--- config.mk ---
export PLATFORM = asap7
export DESIGN_NAME = instr_fetch_flat
export DESIGN_NICKNAME = d
export VERILOG_FILES = /design/src/rtl/instr_fetch_if.sv /design/src/rtl/instr_fetch.sv /design/src/flat_wrapper.sv
export SDC_FILE = /design/constraint.sdc
export NUM_CORES = 1
export LEC_CHECK = 0
export BUFFER_PORTS_ARGS = -buffer_cell BUFx2_ASAP7_75t_R
export CORE_ASPECT_RATIO = 0.7
export CORE_MARGIN = 1
export CORE_UTILIZATION = 30
export CORNER = TC
export DETAILED_ROUTE_END_ITERATION = 6
export GPL_TIMING_DRIVEN = 1
export SKIP_LAST_GASP = 1
export SLEW_MARGIN = 15
export SYNTH_ARGS = -nofsm -noshare
export SYNTH_HDL_FRONTEND = slang
export SYNTH_SLANG_ARGS = --single-unit
--- constraint.sdc ---
# times in ps, capacitances in fF
create_clock -name clk -period 270 [get_ports clk]
set_clock_uncertainty 10 [all_clocks]
set_input_delay 54 -clock clk [delete_from_list [all_inputs] [get_ports clk]]
set_output_delay 54 -clock clk [all_outputs]
set_load 1 [all_outputs]
--- src/rtl/instr_fetch_if.sv ---
// Fetch-unit bundle: CPU request/response handshake plus the single-port
// instruction memory read bus. master = fetch unit, slave = CPU/memory side.
interface instr_fetch_if #(
    parameter int ADDR_W = 8,
    parameter int DATA_W = 8
);
    logic [ADDR_W-1:0] pc;
    logic              pc_valid;
    logic              mem_en;
    logic [ADDR_W-1:0] mem_addr;
    logic [DATA_W-1:0] mem_rdata;
    logic [DATA_W-1:0] op_code;
    logic [DATA_W-1:0] arg1;
    logic [DATA_W-1:0] arg2;
    logic              instr_valid;
    logic              instr_ack;
    logic              busy;

    modport master (
        input  pc, pc_valid, mem_rdata, instr_ack,
        output mem_en, mem_addr, op_code, arg1, arg2, instr_valid, busy
    );

    modport slave (
        output pc, pc_valid, mem_rdata, instr_ack,
        input  mem_en, mem_addr, op_code, arg1, arg2, instr_valid, busy
    );
endinterface

--- src/rtl/instr_fetch.sv ---
// Instruction fetch sequencer: reads opcode + two argument bytes from a
// synchronous byte memory. Optional operand reuse under IFETCH_REUSE_EN.
module instr_fetch #(
    parameter int ADDR_W = 8,
    parameter int DATA_W = 8
) (
    input  logic          clk,
    input  logic          rst,
    instr_fetch_if.master bus
);

    typedef enum logic [2:0] {S_IDLE, S_F0, S_F1, S_F2, S_F3, S_VALID} state_t;

    state_t            state_q, state_d;
    logic [ADDR_W-1:0] base_q, base_d;
    logic [DATA_W-1:0] op_code_q, op_code_d;
    logic [DATA_W-1:0] arg1_q, arg1_d;
    logic [DATA_W-1:0] arg2_q, arg2_d;
    logic              accept;

`ifdef IFETCH_REUSE_EN
    // Reuse decision is taken at acceptance and acted on in F0, which then
    // skips its memory read.
    typedef enum logic [1:0] {R_NONE, R_SAME, R_NEXT} reuse_t;
    logic   hold_q, hold_d;
    reuse_t reuse_q, reuse_d;
`endif

    always_comb begin
        state_d      = state_q;
        base_d       = base_q;
        op_code_d    = op_code_q;
        arg1_d       = arg1_q;
        arg2_d       = arg2_q;
        accept       = 1'b0;
        bus.mem_en   = 1'b0;
        bus.mem_addr = '0;
`ifdef IFETCH_REUSE_EN
        reuse_d      = reuse_q;
`endif
        case (state_q)
            S_IDLE: accept = bus.pc_valid;
            S_F0: begin
                state_d = S_F1;
`ifdef IFETCH_REUSE_EN
                if (reuse_q == R_SAME) begin
                    state_d = S_VALID;
                    reuse_d = R_NONE;
                end else if (reuse_q == R_NEXT) begin
                    op_code_d = arg1_q;
                    arg1_d    = arg2_q;
                    state_d   = S_F2;
                end else begin
                    bus.mem_en   = 1'b1;
                    bus.mem_addr = base_q;
                end
`else
                bus.mem_en   = 1'b1;
                bus.mem_addr = base_q;
`endif
            end
            S_F1: begin
                bus.mem_en   = 1'b1;
                bus.mem_addr = base_q + ADDR_W'(1);
                op_code_d    = bus.mem_rdata;
                state_d      = S_F2;
            end
            S_F2: begin
                bus.mem_en   = 1'b1;
                bus.mem_addr = base_q + ADDR_W'(2);
`ifdef IFETCH_REUSE_EN
                if (reuse_q != R_NEXT) arg1_d = bus.mem_rdata;
                reuse_d = R_NONE;
`else
                arg1_d = bus.mem_rdata;
`endif
                state_d = S_F3;
            end
            S_F3: begin
                arg2_d  = bus.mem_rdata;
                state_d = S_VALID;
            end
            S_VALID: begin
                if (bus.instr_ack) begin
                    accept  = bus.pc_valid;
                    state_d = S_IDLE;
                end
            end
            default: state_d = S_IDLE;
        endcase

        if (accept) begin
            base_d  = bus.pc;
            state_d = S_F0;
`ifdef IFETCH_REUSE_EN
            if (hold_q && bus.pc == base_q)
                reuse_d = R_SAME;
            else if (hold_q && bus.pc == base_q + ADDR_W'(1))
                reuse_d = R_NEXT;
            else
                reuse_d = R_NONE;
`endif
        end

`ifdef IFETCH_REUSE_EN
        hold_d = hold_q | (state_d == S_VALID);
`endif
    end

    always_ff @(posedge clk) begin
        if (rst) begin
            state_q   <= S_IDLE;
            base_q    <= '0;
            op_code_q <= '0;
            arg1_q    <= '0;
            arg2_q    <= '0;
`ifdef IFETCH_REUSE_EN
            hold_q    <= 1'b0;
            reuse_q   <= R_NONE;
`endif
        end else begin
            state_q   <= state_d;
            base_q    <= base_d;
            op_code_q <= op_code_d;
            arg1_q    <= arg1_d;
            arg2_q    <= arg2_d;
`ifdef IFETCH_REUSE_EN
            hold_q    <= hold_d;
            reuse_q   <= reuse_d;
`endif
        end
    end

    assign bus.op_code     = op_code_q;
    assign bus.arg1        = arg1_q;
    assign bus.arg2        = arg2_q;
    assign bus.instr_valid = (state_q == S_VALID);
    assign bus.busy        = (state_q == S_F0) || (state_q == S_F1) ||
                             (state_q == S_F2) || (state_q == S_F3);

endmodule

--- src/flat_wrapper.sv ---
// flat-port wrapper written by rule: the top's interface ports become plain ports
module instr_fetch_flat 
#(
    parameter int ADDR_W = 8,
    parameter int DATA_W = 8
)
  (clk, rst, bus_pc, bus_pc_valid, bus_mem_rdata, bus_instr_ack, bus_mem_en, bus_mem_addr, bus_op_code, bus_arg1, bus_arg2, bus_instr_valid, bus_busy);
  instr_fetch_if #(.ADDR_W(ADDR_W), .DATA_W(DATA_W)) bus_i ();
  input  logic clk;
  input  logic rst;
  input wire logic [$bits(bus_i.pc)-1:0] bus_pc;
  input wire logic [$bits(bus_i.pc_valid)-1:0] bus_pc_valid;
  input wire logic [$bits(bus_i.mem_rdata)-1:0] bus_mem_rdata;
  input wire logic [$bits(bus_i.instr_ack)-1:0] bus_instr_ack;
  output wire logic [$bits(bus_i.mem_en)-1:0] bus_mem_en;
  output wire logic [$bits(bus_i.mem_addr)-1:0] bus_mem_addr;
  output wire logic [$bits(bus_i.op_code)-1:0] bus_op_code;
  output wire logic [$bits(bus_i.arg1)-1:0] bus_arg1;
  output wire logic [$bits(bus_i.arg2)-1:0] bus_arg2;
  output wire logic [$bits(bus_i.instr_valid)-1:0] bus_instr_valid;
  output wire logic [$bits(bus_i.busy)-1:0] bus_busy;
  assign bus_i.pc = bus_pc;
  assign bus_i.pc_valid = bus_pc_valid;
  assign bus_i.mem_rdata = bus_mem_rdata;
  assign bus_i.instr_ack = bus_instr_ack;
  assign bus_mem_en = bus_i.mem_en;
  assign bus_mem_addr = bus_i.mem_addr;
  assign bus_op_code = bus_i.op_code;
  assign bus_arg1 = bus_i.arg1;
  assign bus_arg2 = bus_i.arg2;
  assign bus_instr_valid = bus_i.instr_valid;
  assign bus_busy = bus_i.busy;
  instr_fetch #(.ADDR_W(ADDR_W), .DATA_W(DATA_W)) u_core (.clk(clk), .rst(rst), .bus(bus_i));
endmodule
# Word level (Yosys, flattened, before mapping)

Index checks and enable logic that the tools add are counted.

Reductions and logical operators: 8
Muxes and demuxes: 7
Add/subtract/negate cells: 2
Equality and inequality tests: 8
Bitwise logic cells: 1

Operator list:

| cell                | number |
|---|---|
| $pmux 8 s3          | 1 |
| $pmux 3 s6          | 1 |
| $add 8x1->8 const B | 1 |
| $add 8x2->8 const B | 1 |
| $eq 3x2->1 const B  | 2 |
| $eq 3x3->1 const B  | 2 |
| $reduce_and 2->1    | 2 |
| $eq 3x1->1 const B  | 1 |
| $logic_not 3->1     | 1 |
| $logic_or 1x1->1    | 3 |
| $mux 1              | 3 |
| $mux 3              | 1 |
| $ne 3x2->1 const B  | 1 |
| $reduce_or 3->1     | 1 |
| $ne 2x1->1 const B  | 1 |
| $ne 2x2->1 const B  | 1 |
| $pmux 1 s2          | 1 |
| $reduce_or 2->1     | 1 |
| $not 1->1           | 1 |

Flip-flop bits (word level): 35
Output and inout port bits: 35

# Depth between registers and ports, before layout

Gate-level depths: netlist (run 1).

Word-level depth: 4
Gate-level depth with buffers: 7
Mapped depth without buffers: 4

# Worst setup path before layout (run 1)

Ideal clock, no wire load.

Kind: reg-to-output
From: register u_core.state_q[0]
To: output port bus_mem_addr[3]
Required time: 206.0 ps
Data arrival time: 195.5 ps
Path slack: 10.5 ps
Cell stages (with the launch flop): 6
Cell sequence: DFFHQNx1 -> BUFx6f -> AO211x2 -> XNOR2x2 -> AO21x1 -> AND2x2

Longest elaborated chain between the ends: 2
Elaborated cells on any way between the ends: 4

RTL lines:

| item                                     | line               | RTL |
|---|---|---|
| from (decl)                              | instr_fetch.sv:14  | `state_t state_q, state_d;` |
| from (signal assigned)                   | instr_fetch.sv:122 | `state_q <= state_d;` |
| $eq 3x2->1 or $eq 3x1->1 (tied branches) | instr_fetch.sv:41  | `case (state_q)` |
| $pmux 8 s3 (*)                           | instr_fetch.sv:41  |  |
| to (decl)                                | flat_wrapper.sv:16 | `output wire logic [$bits(bus_i.mem_addr)-1:0] bus_mem_addr;` |

Mark *: on every way between the ends. The rest lies on a longest branch, timed or not.

# Worst setup path after layout (run 1)

From: register u_core.base_q[0]
To: output port bus_mem_addr[3]

Longest elaborated chain between the ends: 2
Elaborated cells on any way between the ends: 3

RTL lines:

| item                                       | line                                 | RTL |
|---|---|---|
| from (decl)                                | instr_fetch.sv:15                    | `logic [ADDR_W-1:0] base_q, base_d;` |
| from (signal assigned)                     | instr_fetch.sv:123                   | `base_q <= base_d;` |
| $add 8x2->8 or $add 8x1->8 (tied branches) | instr_fetch.sv:70, instr_fetch.sv:64 |  |
| $pmux 8 s3 (*)                             | instr_fetch.sv:41                    |  |

Marks and branches as above.

==> results of run 1 <==
==> cell usage after synthesis, drive strengths merged (3+ instances only) <==
library cell | number | area share, %
OAI21 | 5 | 2.2
DFFHQN | 35 | 38
NAND2 | 27 | 9.0
AND2 | 3 | 0.98
BUF | 14 | 5.8
AND3 | 8 | 2.6
AO21 | 5 | 1.6
AO211 | 9 | 7.8
INV | 38 | 6.3
OR3 | 9 | 2.9
OA21 | 8 | 3.1
OA211 | 36 | 16
==> timing repair <==
action / 4_1_cts / 5_1_grt
endpoints found under the hold margin: 1 / 0
setup endpoints to repair: 11 / 35
gates resized for setup: 16 / 12
pin swaps: 8 / 8
setup buffers: 10 / 1
hold buffers: 1 / 0
cloned: 2 / 0
==> power by group <==
group / internal (W) / switching [W]
Sequential: 0.000171 / 0.00000965
Combinational: 0.0000620 / 0.0000490
Clock: 0.0000572 / 0.0000524
Total: 0.000290 / 0.000111
==> logic make-up after synthesis <==
group / count (synthesis)
AOI/OAI and AO/OA: 65
and+or+nand+nor: 52
buffers and inverters: 52
DFF: 35
xor gates and xnor gates: 2
==> per-layer routing <==
layer | part of all wire (%) | up-vias | track usage (%)
M1 | - | 857 | -
M3 | 40 | 109 | 9.48
M2 | 45 | 1161 | 14.1
M7 | 0 | - | 0
M4 | 9.2 | 38 | 2.85
M6 | 0 | 0 | 0
M5 | 4.9 | 0 | 2.17
==> sequential cells by signal (all words and copies together), names as in the netlist <==
signal	flops
u_core.bus.op_code	8
u_core.base_q	8
u_core.state_q	3
u_core.bus.arg1	8
u_core.bus.arg2	8
==> stage by stage <==
stage	setup TNS [ps]	util, %	setup slack, ps	cells
floorplan	0	-	10.5	206
global placement	0	38.3	3.17	321
detailed placement	0	38.3	1.94	321
CTS	-524	41.3	-56.3	342
global route	-693	41.8	-62.9	343
finish	-550	41.8	-57.9	343
==> final timing paths <==
check,start,end,cells past startpoint
max,u_core.base_q[0],bus_mem_addr[3],5
min,rst,u_core.state_q[2],3
max reg2reg,u_core.state_q[0],u_core.bus.arg1[0],8
min reg2reg,u_core.bus.op_code[1],u_core.bus.op_code[1],2
==> critical path, stage by stage (launching register included) <==
cell	delay [ps]
DFFHQNx1	68
AO211x2	45
XNOR2x2	39
AO21x1	19
AND2x2	19
BUFx3	17
==> area by class of cell <==
| cell class | count | area (sq um) |
|---|---|---|
| Fill cell | 419 | 49.4 |
| Timing Repair inverter | 1 | 0.102 |
| Inverter | 38 | 1.76 |
| Tap cell | 56 | 1.63 |
| Clock buffer | 7 | 0.831 |
| Sequential cell | 35 | 10.2 |
| Clock inverter | 1 | 0.0729 |
| Multi-Input combinational cell | 120 | 13.6 |
| Timing Repair Buffer | 85 | 7.28 |
==> run_results.csv, run 1 <==
group,metric,value,unit
outcome,status,"finished with violations",
outcome,violations,"negative setup slack",
logic_synthesis,postSynthAreaPerCell,0.130,sq um
floorplanning,die_x,13.3,um
logic_synthesis,netlist_area,26.8,sq um
logic_synthesis,synth_xor_area_share,1.20,%
critical_path,cp-start-kind,"flip-flop",
floorplanning,io_pins,55,
critical_path,critPathMaxFanout,5,
sta,tightest_slew,88.8,ps
floorplanning,rows,28,
layout,num-nets-final,306,
logic_synthesis,synthArstFlopShare,0,%
critical_path,r2r_slack,-8,ps
logic_synthesis,synth_seq_area_share,38.1,%
sta,finalSetupViolCount,20,
sta,finalCriticalPeriod,328,ps
routing,avgRoutedWirePerCell,1.78,um
cts,cts_tree,"done",
sta,min_period_over_period,121,%
routing,wl_m4,56,um
floorplanning,dieArea,132,sq um
floorplanning,fp.coreArea,84.9,sq um
power,powerDensity,11300,nW/um^2
power,power_leakage,35.9,nW
place,dpl_cell_area,32.5,sq um
flow_run,cap_violations,0,
logic_synthesis,ys_ff_latch,35,
routing,routed-via-count,2165,
logic_synthesis,synth_compound_area_share,31.3,%
layout,fin_area,35.5,sq um
logic_synthesis,synth-warning-count,1,
place,place.gp.congestion,0.538,
routing,dr.first_iter.drc_count,20,
global_route,grt_max_degree,17,
logic_synthesis,synthCells,206,
critical_path,end_kind,"output pin",
cts,root_buffer,"BUFx4",
routing,routed_wl,612,um
routing,wl_m2,277,um
routing,drc,0,
cts,cts.path.max_buffers,2,
sta,rsz0062_at_grt,"yes",
sta,slew-limit-headroom,72.2,%
global_route,grtUsageTotal,5.80,%
sta,hold_ws,15.0,ps
cts,path_clk_slew,22,ps
layout,syn2layout_area_growth,32.6,%
floorplanning,dieHeight,9.90,um
cts,clk_latency,55,ps
place,hpwl,430,um
sta,hold_viol_final,0,
routing,dr.pass1.iters,3,
power,power,0.000401,W
logic_synthesis,synthAdderAreaFrac,0,%
power,peakVddDrop,0.00333,V
routing,vias_per_cell,6.31,
critical_path,cp.required,206,ps
layout,drive_above_1_share,55.4,%
logic_synthesis,synth_comb_area_leader,"compound AO/OA/AOI/OAI gates",
logic_synthesis,syn-num-nets,226,
logic_synthesis,synthSimpleGateAreaFrac,17.3,%
cts,htree_levels,2,
sta,fmax,3050,MHz
sta,slew_viol_final,0,
floorplanning,start_util,31.5,%
routing,wl_m3,247,um
layout,final_cell_mix,"BUFx2, OA211x2, INVx1, DFFHQNx1, BUFx3",
global_route,first_global_vias,2001,
layout,layout_commonest_cell,"BUFx2",
cts,numCtsBuffers,5,
logic_synthesis,synth_flop_cell,"DFFHQNx1",
global_route,gr-total-overflow,0,
global_route,grt_pass1_wl,972,um
logic_synthesis,synth_cell_types,22,
critical_path,worstSetupPathType,"flip-flop to output pin",
sta,fin_ws,-57.9,ps
hold_path,hp-class,"input port to flip-flop",
routing,ant_nets,0,
cts,clock-sinks,35,
critical_path,arrival,264,ps
layout,diodes,0,
place,port_buffers,54,
(Power assumes the default switching activity.)
==> run 2, diff against run 1 <==
--- a/config.mk
+++ b/config.mk
@@ -5,7 +5,8 @@
 export SDC_FILE = /design/constraint.sdc
 export NUM_CORES = 1
 export LEC_CHECK = 0
-export BUFFER_PORTS_ARGS = -buffer_cell BUFx2_ASAP7_75t_R
+export ABC_CLOCK_PERIOD_IN_PS = 270
+export BUFFER_PORTS_ARGS = -buffer_cell BUFx4_ASAP7_75t_R
 export CORE_ASPECT_RATIO = 0.7
 export CORE_MARGIN = 1
 export CORE_UTILIZATION = 30
==> run_results.csv, run 2 (synthesis results as in run 1) <==
group,metric,value,unit
cts,htree_levels,2,
routing,wl_m2,273,um
critical_path,slowest_stage,"DFFHQNx1",
power,p_seq_share,41.7,%
outcome,violations,"negative setup slack",
critical_path,worstSetupPathType,"flip-flop to output pin",
sta,slew_viol_final,0,
flow_run,cap_violations,0,
cts,path_clk_slew,23,ps
routing,routed_wl,590,um
sta,fin_tns_setup,-481,ps
floorplanning,dieHeight,9.90,um
critical_path,arrival,264,ps
cts,cts_tree,"done",
cts,ctsHoldBuffers,0,
routing,routed-via-count,2071,
floorplanning,io_pins,55,
global_route,grtUsageTotal,5.60,%
layout,layout_commonest_cell,"BUFx4",
hold_path,hold_start,"rst",
sta,rsz0062_at_grt,"yes",
critical_path,r2r-start,"u_core.state_q[0]",
routing,vias_per_cell,6.11,
critical_path,cp.required,206,ps
sta,min_period_over_period,121,%
routing,drc,0,
layout,final_cell_mix,"BUFx4, INVx1, OA211x2, DFFHQNx1, NAND2x1",
sta,slew-limit-headroom,72.5,%
critical_path,end_kind,"output pin",
routing,wl_m4,50,um
place,port_buffers,54,
sta,finalSetupViolCount,19,
sta,fin_ws,-57.6,ps
hold_path,hold_end,"u_core.state_q[2]",
power,clockPowerShare,30.4,%
critical_path,critPathMaxFanout,5,
routing,wl_m3,239,um
power,powerDensity,11600,nW/um^2
layout,drive_above_1_share,54.4,%
routing,avgRoutedWirePerCell,1.74,um
place,place.gp.congestion,0.544,
cts,cts.path.max_buffers,2,
routing,dr.pass1.iters,4,
layout,diodes,0,
routing,dr.first_iter.drc_count,42,
power,p_comb_share,27.9,%
cts,root_buffer,"BUFx4",
critical_path,r2r_slack,-4,ps
power,p_sw,0.000115,W
sta,hold_viol_final,0,
floorplanning,rows,28,
sta,fmax,3050,MHz
floorplanning,die_x,13.3,um
layout,num-nets-final,302,
power,peakVddDrop,0.00355,V
sta,tightest_slew,88.1,ps
global_route,grt_max_degree,18,
power,swShare,26.8,%
critical_path,cp-start-kind,"flip-flop",
sta,finalCriticalPeriod,328,ps
floorplanning,start_util,31.5,%
global_route,grt_pass1_wl,945,um
cts,numCtsBuffers,5,
place,hpwl,425,um
floorplanning,fp.coreArea,84.9,sq um
hold_path,hold_depth,2,
critical_path,critPathMaxStageDelay,58,ps
outcome,status,"finished with violations",
critical_path,r2r-end,"u_core.bus.arg2[4]",
layout,post-route-util,43.6,%
layout,syn2layout_area_growth,38.2,%
cts,clock-sinks,35,
hold_path,hp-class,"input port to flip-flop",
floorplanning,dieArea,132,sq um
routing,ant_nets,0,
critical_path,reg2reg_depth,8,
critical_path,cp_cell_sequence,"AO211x2 -> BUFx6f -> XNOR2x2 -> AO21x1 -> AND2x2 -> BUFx4f",
power,power_leakage,40.3,nW
global_route,gr-total-overflow,0,
cts,clk_latency,55,ps
power,internal_power,0.000313,W
global_route,first_global_vias,1976,
## run 2: how the worst max path moves through the flow
| stage | start | end | cells after the start |
|---|---|---|---|
| 2_1_floorplan | u_core.state_q[0] | bus_mem_addr[3] | 5 |
| 3_3_place_gp | u_core.base_q[1] | bus_mem_addr[3] | 5 |
| 3_5_place_dp | u_core.base_q[1] | bus_mem_addr[3] | 5 |
| 4_1_cts | u_core.state_q[0] | bus_mem_addr[6] | 6 |
| 5_1_grt | u_core.base_q[0] | bus_mem_addr[3] | 6 |
| 6_report | u_core.base_q[0] | bus_mem_addr[3] | 6 |
## run 2: what timing repair did
action | CTS | global route
gates cloned | 1 | 0
endpoints found under the hold margin | 0 | 0
pin swaps | 8 | 15
resized for setup | 22 | 12
setup buffers | 9 | 3
endpoints found under the setup margin | 11 | 12
## run 2: cell type report
cell class              count  area (sq um)
clock buffers               6         0.948
clock inverters             2         0.146
fillers                   439          47.9
inverters                  38          1.78
multi-input cells         119          13.4
flip-flops and latches     35          10.2
well taps                  56          1.63
repair buffers             82          8.82
repair inverters            1         0.102
## run 2: worst max-delay path: cells and delay by family (launching register included)
kind,cells,cell delay [ps]
xor gates and xnor gates,1,35
buffers and inverters,2,38
DFF,1,58
AOI/OAI and AO/OA,2,56
and+or+nand+nor,1,20
## run 2: per-stage QoR
step,hold WS [ps],total power (W),instance area [sq um],cells,worst slack [ps]
global placement,65.7,0.000291,34.0,320,-3.76
global route,2.30,0.000441,37.0,339,-65.2
floorplan,41.2,0.000255,26.8,206,10.5
finish,3.41,0.000428,37.0,339,-57.6
detailed placement,65.4,0.000292,34.0,320,-4.97
CTS,3.39,0.000428,36.7,338,-57.5
## run 2: power by group through the flow
stage | sequential (W) | clock, W | combinational [W]
6_report | 0.000178 | 0.000130 | 0.000119
5_1_grt | 0.000179 | 0.000136 | 0.000125
4_1_cts | 0.000179 | 0.000131 | 0.000118
3_5_place_dp | 0.000185 | 0 | 0.000106
3_3_place_gp | 0.000185 | 0 | 0.000106
2_1_floorplan | 0.000186 | 0 | 0.0000686
## run 2: routing by layer
metal / part of all wire [%] / global-route usage [%] / vias up
M1: - / - / 846
M2: 46 / 14.0 / 1075
M3: 41 / 9.15 / 114
M4: 8.5 / 2.34 / 36
M5: 4.6 / 2.10 / 0
M6: 0 / 0 / 0
M7: 0 / 0 / -
==> run 3, diff against run 2 <==
--- a/config.mk
+++ b/config.mk
@@ -5,14 +5,15 @@
 export SDC_FILE = /design/constraint.sdc
 export NUM_CORES = 1
 export LEC_CHECK = 0
-export ABC_CLOCK_PERIOD_IN_PS = 270
+export ABC_CLOCK_PERIOD_IN_PS = 300
 export BUFFER_PORTS_ARGS = -buffer_cell BUFx4_ASAP7_75t_R
 export CORE_ASPECT_RATIO = 0.7
 export CORE_MARGIN = 1
-export CORE_UTILIZATION = 30
+export CORE_UTILIZATION = 45
 export CORNER = TC
 export DETAILED_ROUTE_END_ITERATION = 6
 export GPL_TIMING_DRIVEN = 1
+export PLACE_DENSITY = 0.73
 export SKIP_LAST_GASP = 1
 export SLEW_MARGIN = 15
 export SYNTH_ARGS = -nofsm -noshare
==> constraint.sdc (replaced) <==
# times in ps, capacitances in fF
create_clock -name clk -period 300 [get_ports clk]
set_clock_uncertainty 10 [all_clocks]
set_input_delay 60 -clock clk [delete_from_list [all_inputs] [get_ports clk]]
set_output_delay 60 -clock clk [all_outputs]
set_load 1 [all_outputs]
==> run_results.csv, run 3 (synthesis results as in run 1) <==
group,metric,value,unit
outcome,status,"finished with violations",
outcome,violations,"negative setup slack",
hold_path,hold_start,"rst",
power,peakVddDrop,0.00601,V
cts,numCtsBuffers,5,
power,power_leakage,40.6,nW
critical_path,r2r_slack,17,ps
layout,fin_area,37.3,sq um
cts,root_buffer,"BUFx2",
layout,drive_above_1_share,54.9,%
routing,routed-via-count,2118,
layout,num-nets-final,303,
cts,cts_tree,"done",
floorplanning,die_x,11.2,um
power,powerDensity,11300,nW/um^2
routing,wl_m4,74,um
critical_path,worstSetupPathType,"flip-flop to output pin",
routing,dr.pass1.iters,4,
floorplanning,dieArea,94.8,sq um
critical_path,reg2reg_depth,8,
cts,ctsHoldBuffers,0,
sta,finalCriticalPeriod,337,ps
routing,wl_m2,229,um
layout,instances_no_fill,330,
sta,min_period_over_period,112,%
place,dpl_cell_area,32.9,sq um
layout,post-route-util,65.4,%
floorplanning,io_pins,55,
critical_path,end_kind,"output pin",
power,p_comb_share,26.7,%
power,internal_power,0.000316,W
cts,clk_latency,53,ps
floorplanning,rows,23,
critical_path,cp.required,230,ps
layout,syn2layout_area_growth,39.4,%
routing,wl_m3,231,um
hold_path,hold_depth,2,
place,hpwl,389,um
cts,path_clk_slew,34,ps
routing,avgRoutedWirePerCell,1.70,um
routing,ant_nets,0,
power,p_seq_share,38.4,%
place,place.gp.congestion,0.514,
cts,htree_levels,2,
global_route,first_global_vias,2017,
sta,fin_ws,-37.4,ps
hold_path,hold_end,"u_core.state_q[2]",
critical_path,critPathMaxFanout,5,
cts,cts.path.max_buffers,2,
place,port_buffers,54,
critical_path,r2r-start,"u_core.state_q[0]",
floorplanning,dieHeight,8.45,um
sta,slew-limit-headroom,71.8,%
cts,clock-sinks,35,
sta,tightest_slew,90.2,ps
routing,routed_wl,560,um
sta,rsz0062_at_grt,"yes",
global_route,grt_max_degree,25,
global_route,grt_pass1_wl,897,um
critical_path,cp-start-kind,"flip-flop",
routing,dr.first_iter.drc_count,44,
power,clockPowerShare,34.9,%
sta,fmax,2960,MHz
global_route,gr-total-overflow,0,
hold_path,hp-class,"input port to flip-flop",
power,swShare,24.7,%
floorplanning,start_util,47.0,%
sta,finalSetupViolCount,11,
place,placed_cells,302,
layout,final_cell_mix,"BUFx4, OA211x2, INVx1, DFFHQNx1, NAND2x1",
critical_path,r2r-end,"u_core.base_q[6]",
routing,vias_per_cell,6.42,
layout,diodes,0,
layout,layout_commonest_cell,"BUFx4",
sta,slew_viol_final,0,
global_route,grtUsageTotal,7.48,%
floorplanning,fp.coreArea,57.0,sq um
critical_path,arrival,267,ps
flow_run,cap_violations,0,
power,p_sw,0.000104,W
sta,hold_ws,8.21,ps
routing,drc,0,
sta,hold_viol_final,0,
==> run 3: cell type report <==
class	count	area, sq um
Tap cell	46	1.34
Clock buffer	8	1.44
Multi-Input combinational cell	120	13.6
Timing Repair Buffer	82	8.82
Fill cell	300	19.7
Inverter	38	1.79
Sequential cell	35	10.2
Timing Repair inverter	1	0.102
==> run 3: worst max path at each step <==
stage | startpoint | endpoint | slack, ps | depth (start not counted)
detailed placement | u_core.base_q[2] | bus_mem_addr[3] | 17 | 5
finish | u_core.state_q[0] | bus_mem_addr[6] | -37 | 6
CTS | u_core.base_q[3] | bus_mem_addr[7] | -38 | 5
floorplan | u_core.state_q[0] | bus_mem_addr[3] | 35 | 5
global route | u_core.state_q[0] | bus_mem_addr[6] | -46 | 6
global placement | u_core.base_q[2] | bus_mem_addr[3] | 19 | 5
==> run 3: critical path, cell delays in order (launching register included) <==
cell and delay [ps]:
DFFHQNx1 67, BUFx3 27, AO211x2 30, OA21x2 26, OR3x1 30, AOI21x1 15
BUFx4f 21
==> run 3: metal layers <==
metal / part of all wire [%] / track usage (%)
M7: 0 / 0
M6: 0 / 0
M5: 4.5 / 2.78
M4: 13 / 3.45
M3: 41 / 12.7
M2: 41 / 17.8
==> run 3: what timing repair did <==
action                     in CTS  in global routing
resized for setup              17                 16
setup buffers                  16                  2
cloned                          2                  0
pin swaps                      13                 13
setup endpoints to repair       8                 11
==> run 3: stage by stage <==
step	setup WS, ps	power [W]	TNS [ps]
final	-37.4	0.000420	-248
after floorplan	34.5	0.000229	0
after CTS	-37.5	0.000415	-275
after global placement	19.0	0.000257	0
after detailed placement	16.9	0.000258	0
after global routing	-46.1	0.000429	-338
==> run 3: power groups by stage <==
stage	clock network, W	logic, W	registers, W
after floorplan	0	0.0000617	0.000168
after global placement	0	0.0000892	0.000168
after detailed placement	0	0.0000898	0.000168
after CTS	0.000147	0.000107	0.000161
after global routing	0.000151	0.000116	0.000162
final	0.000147	0.000112	0.000161
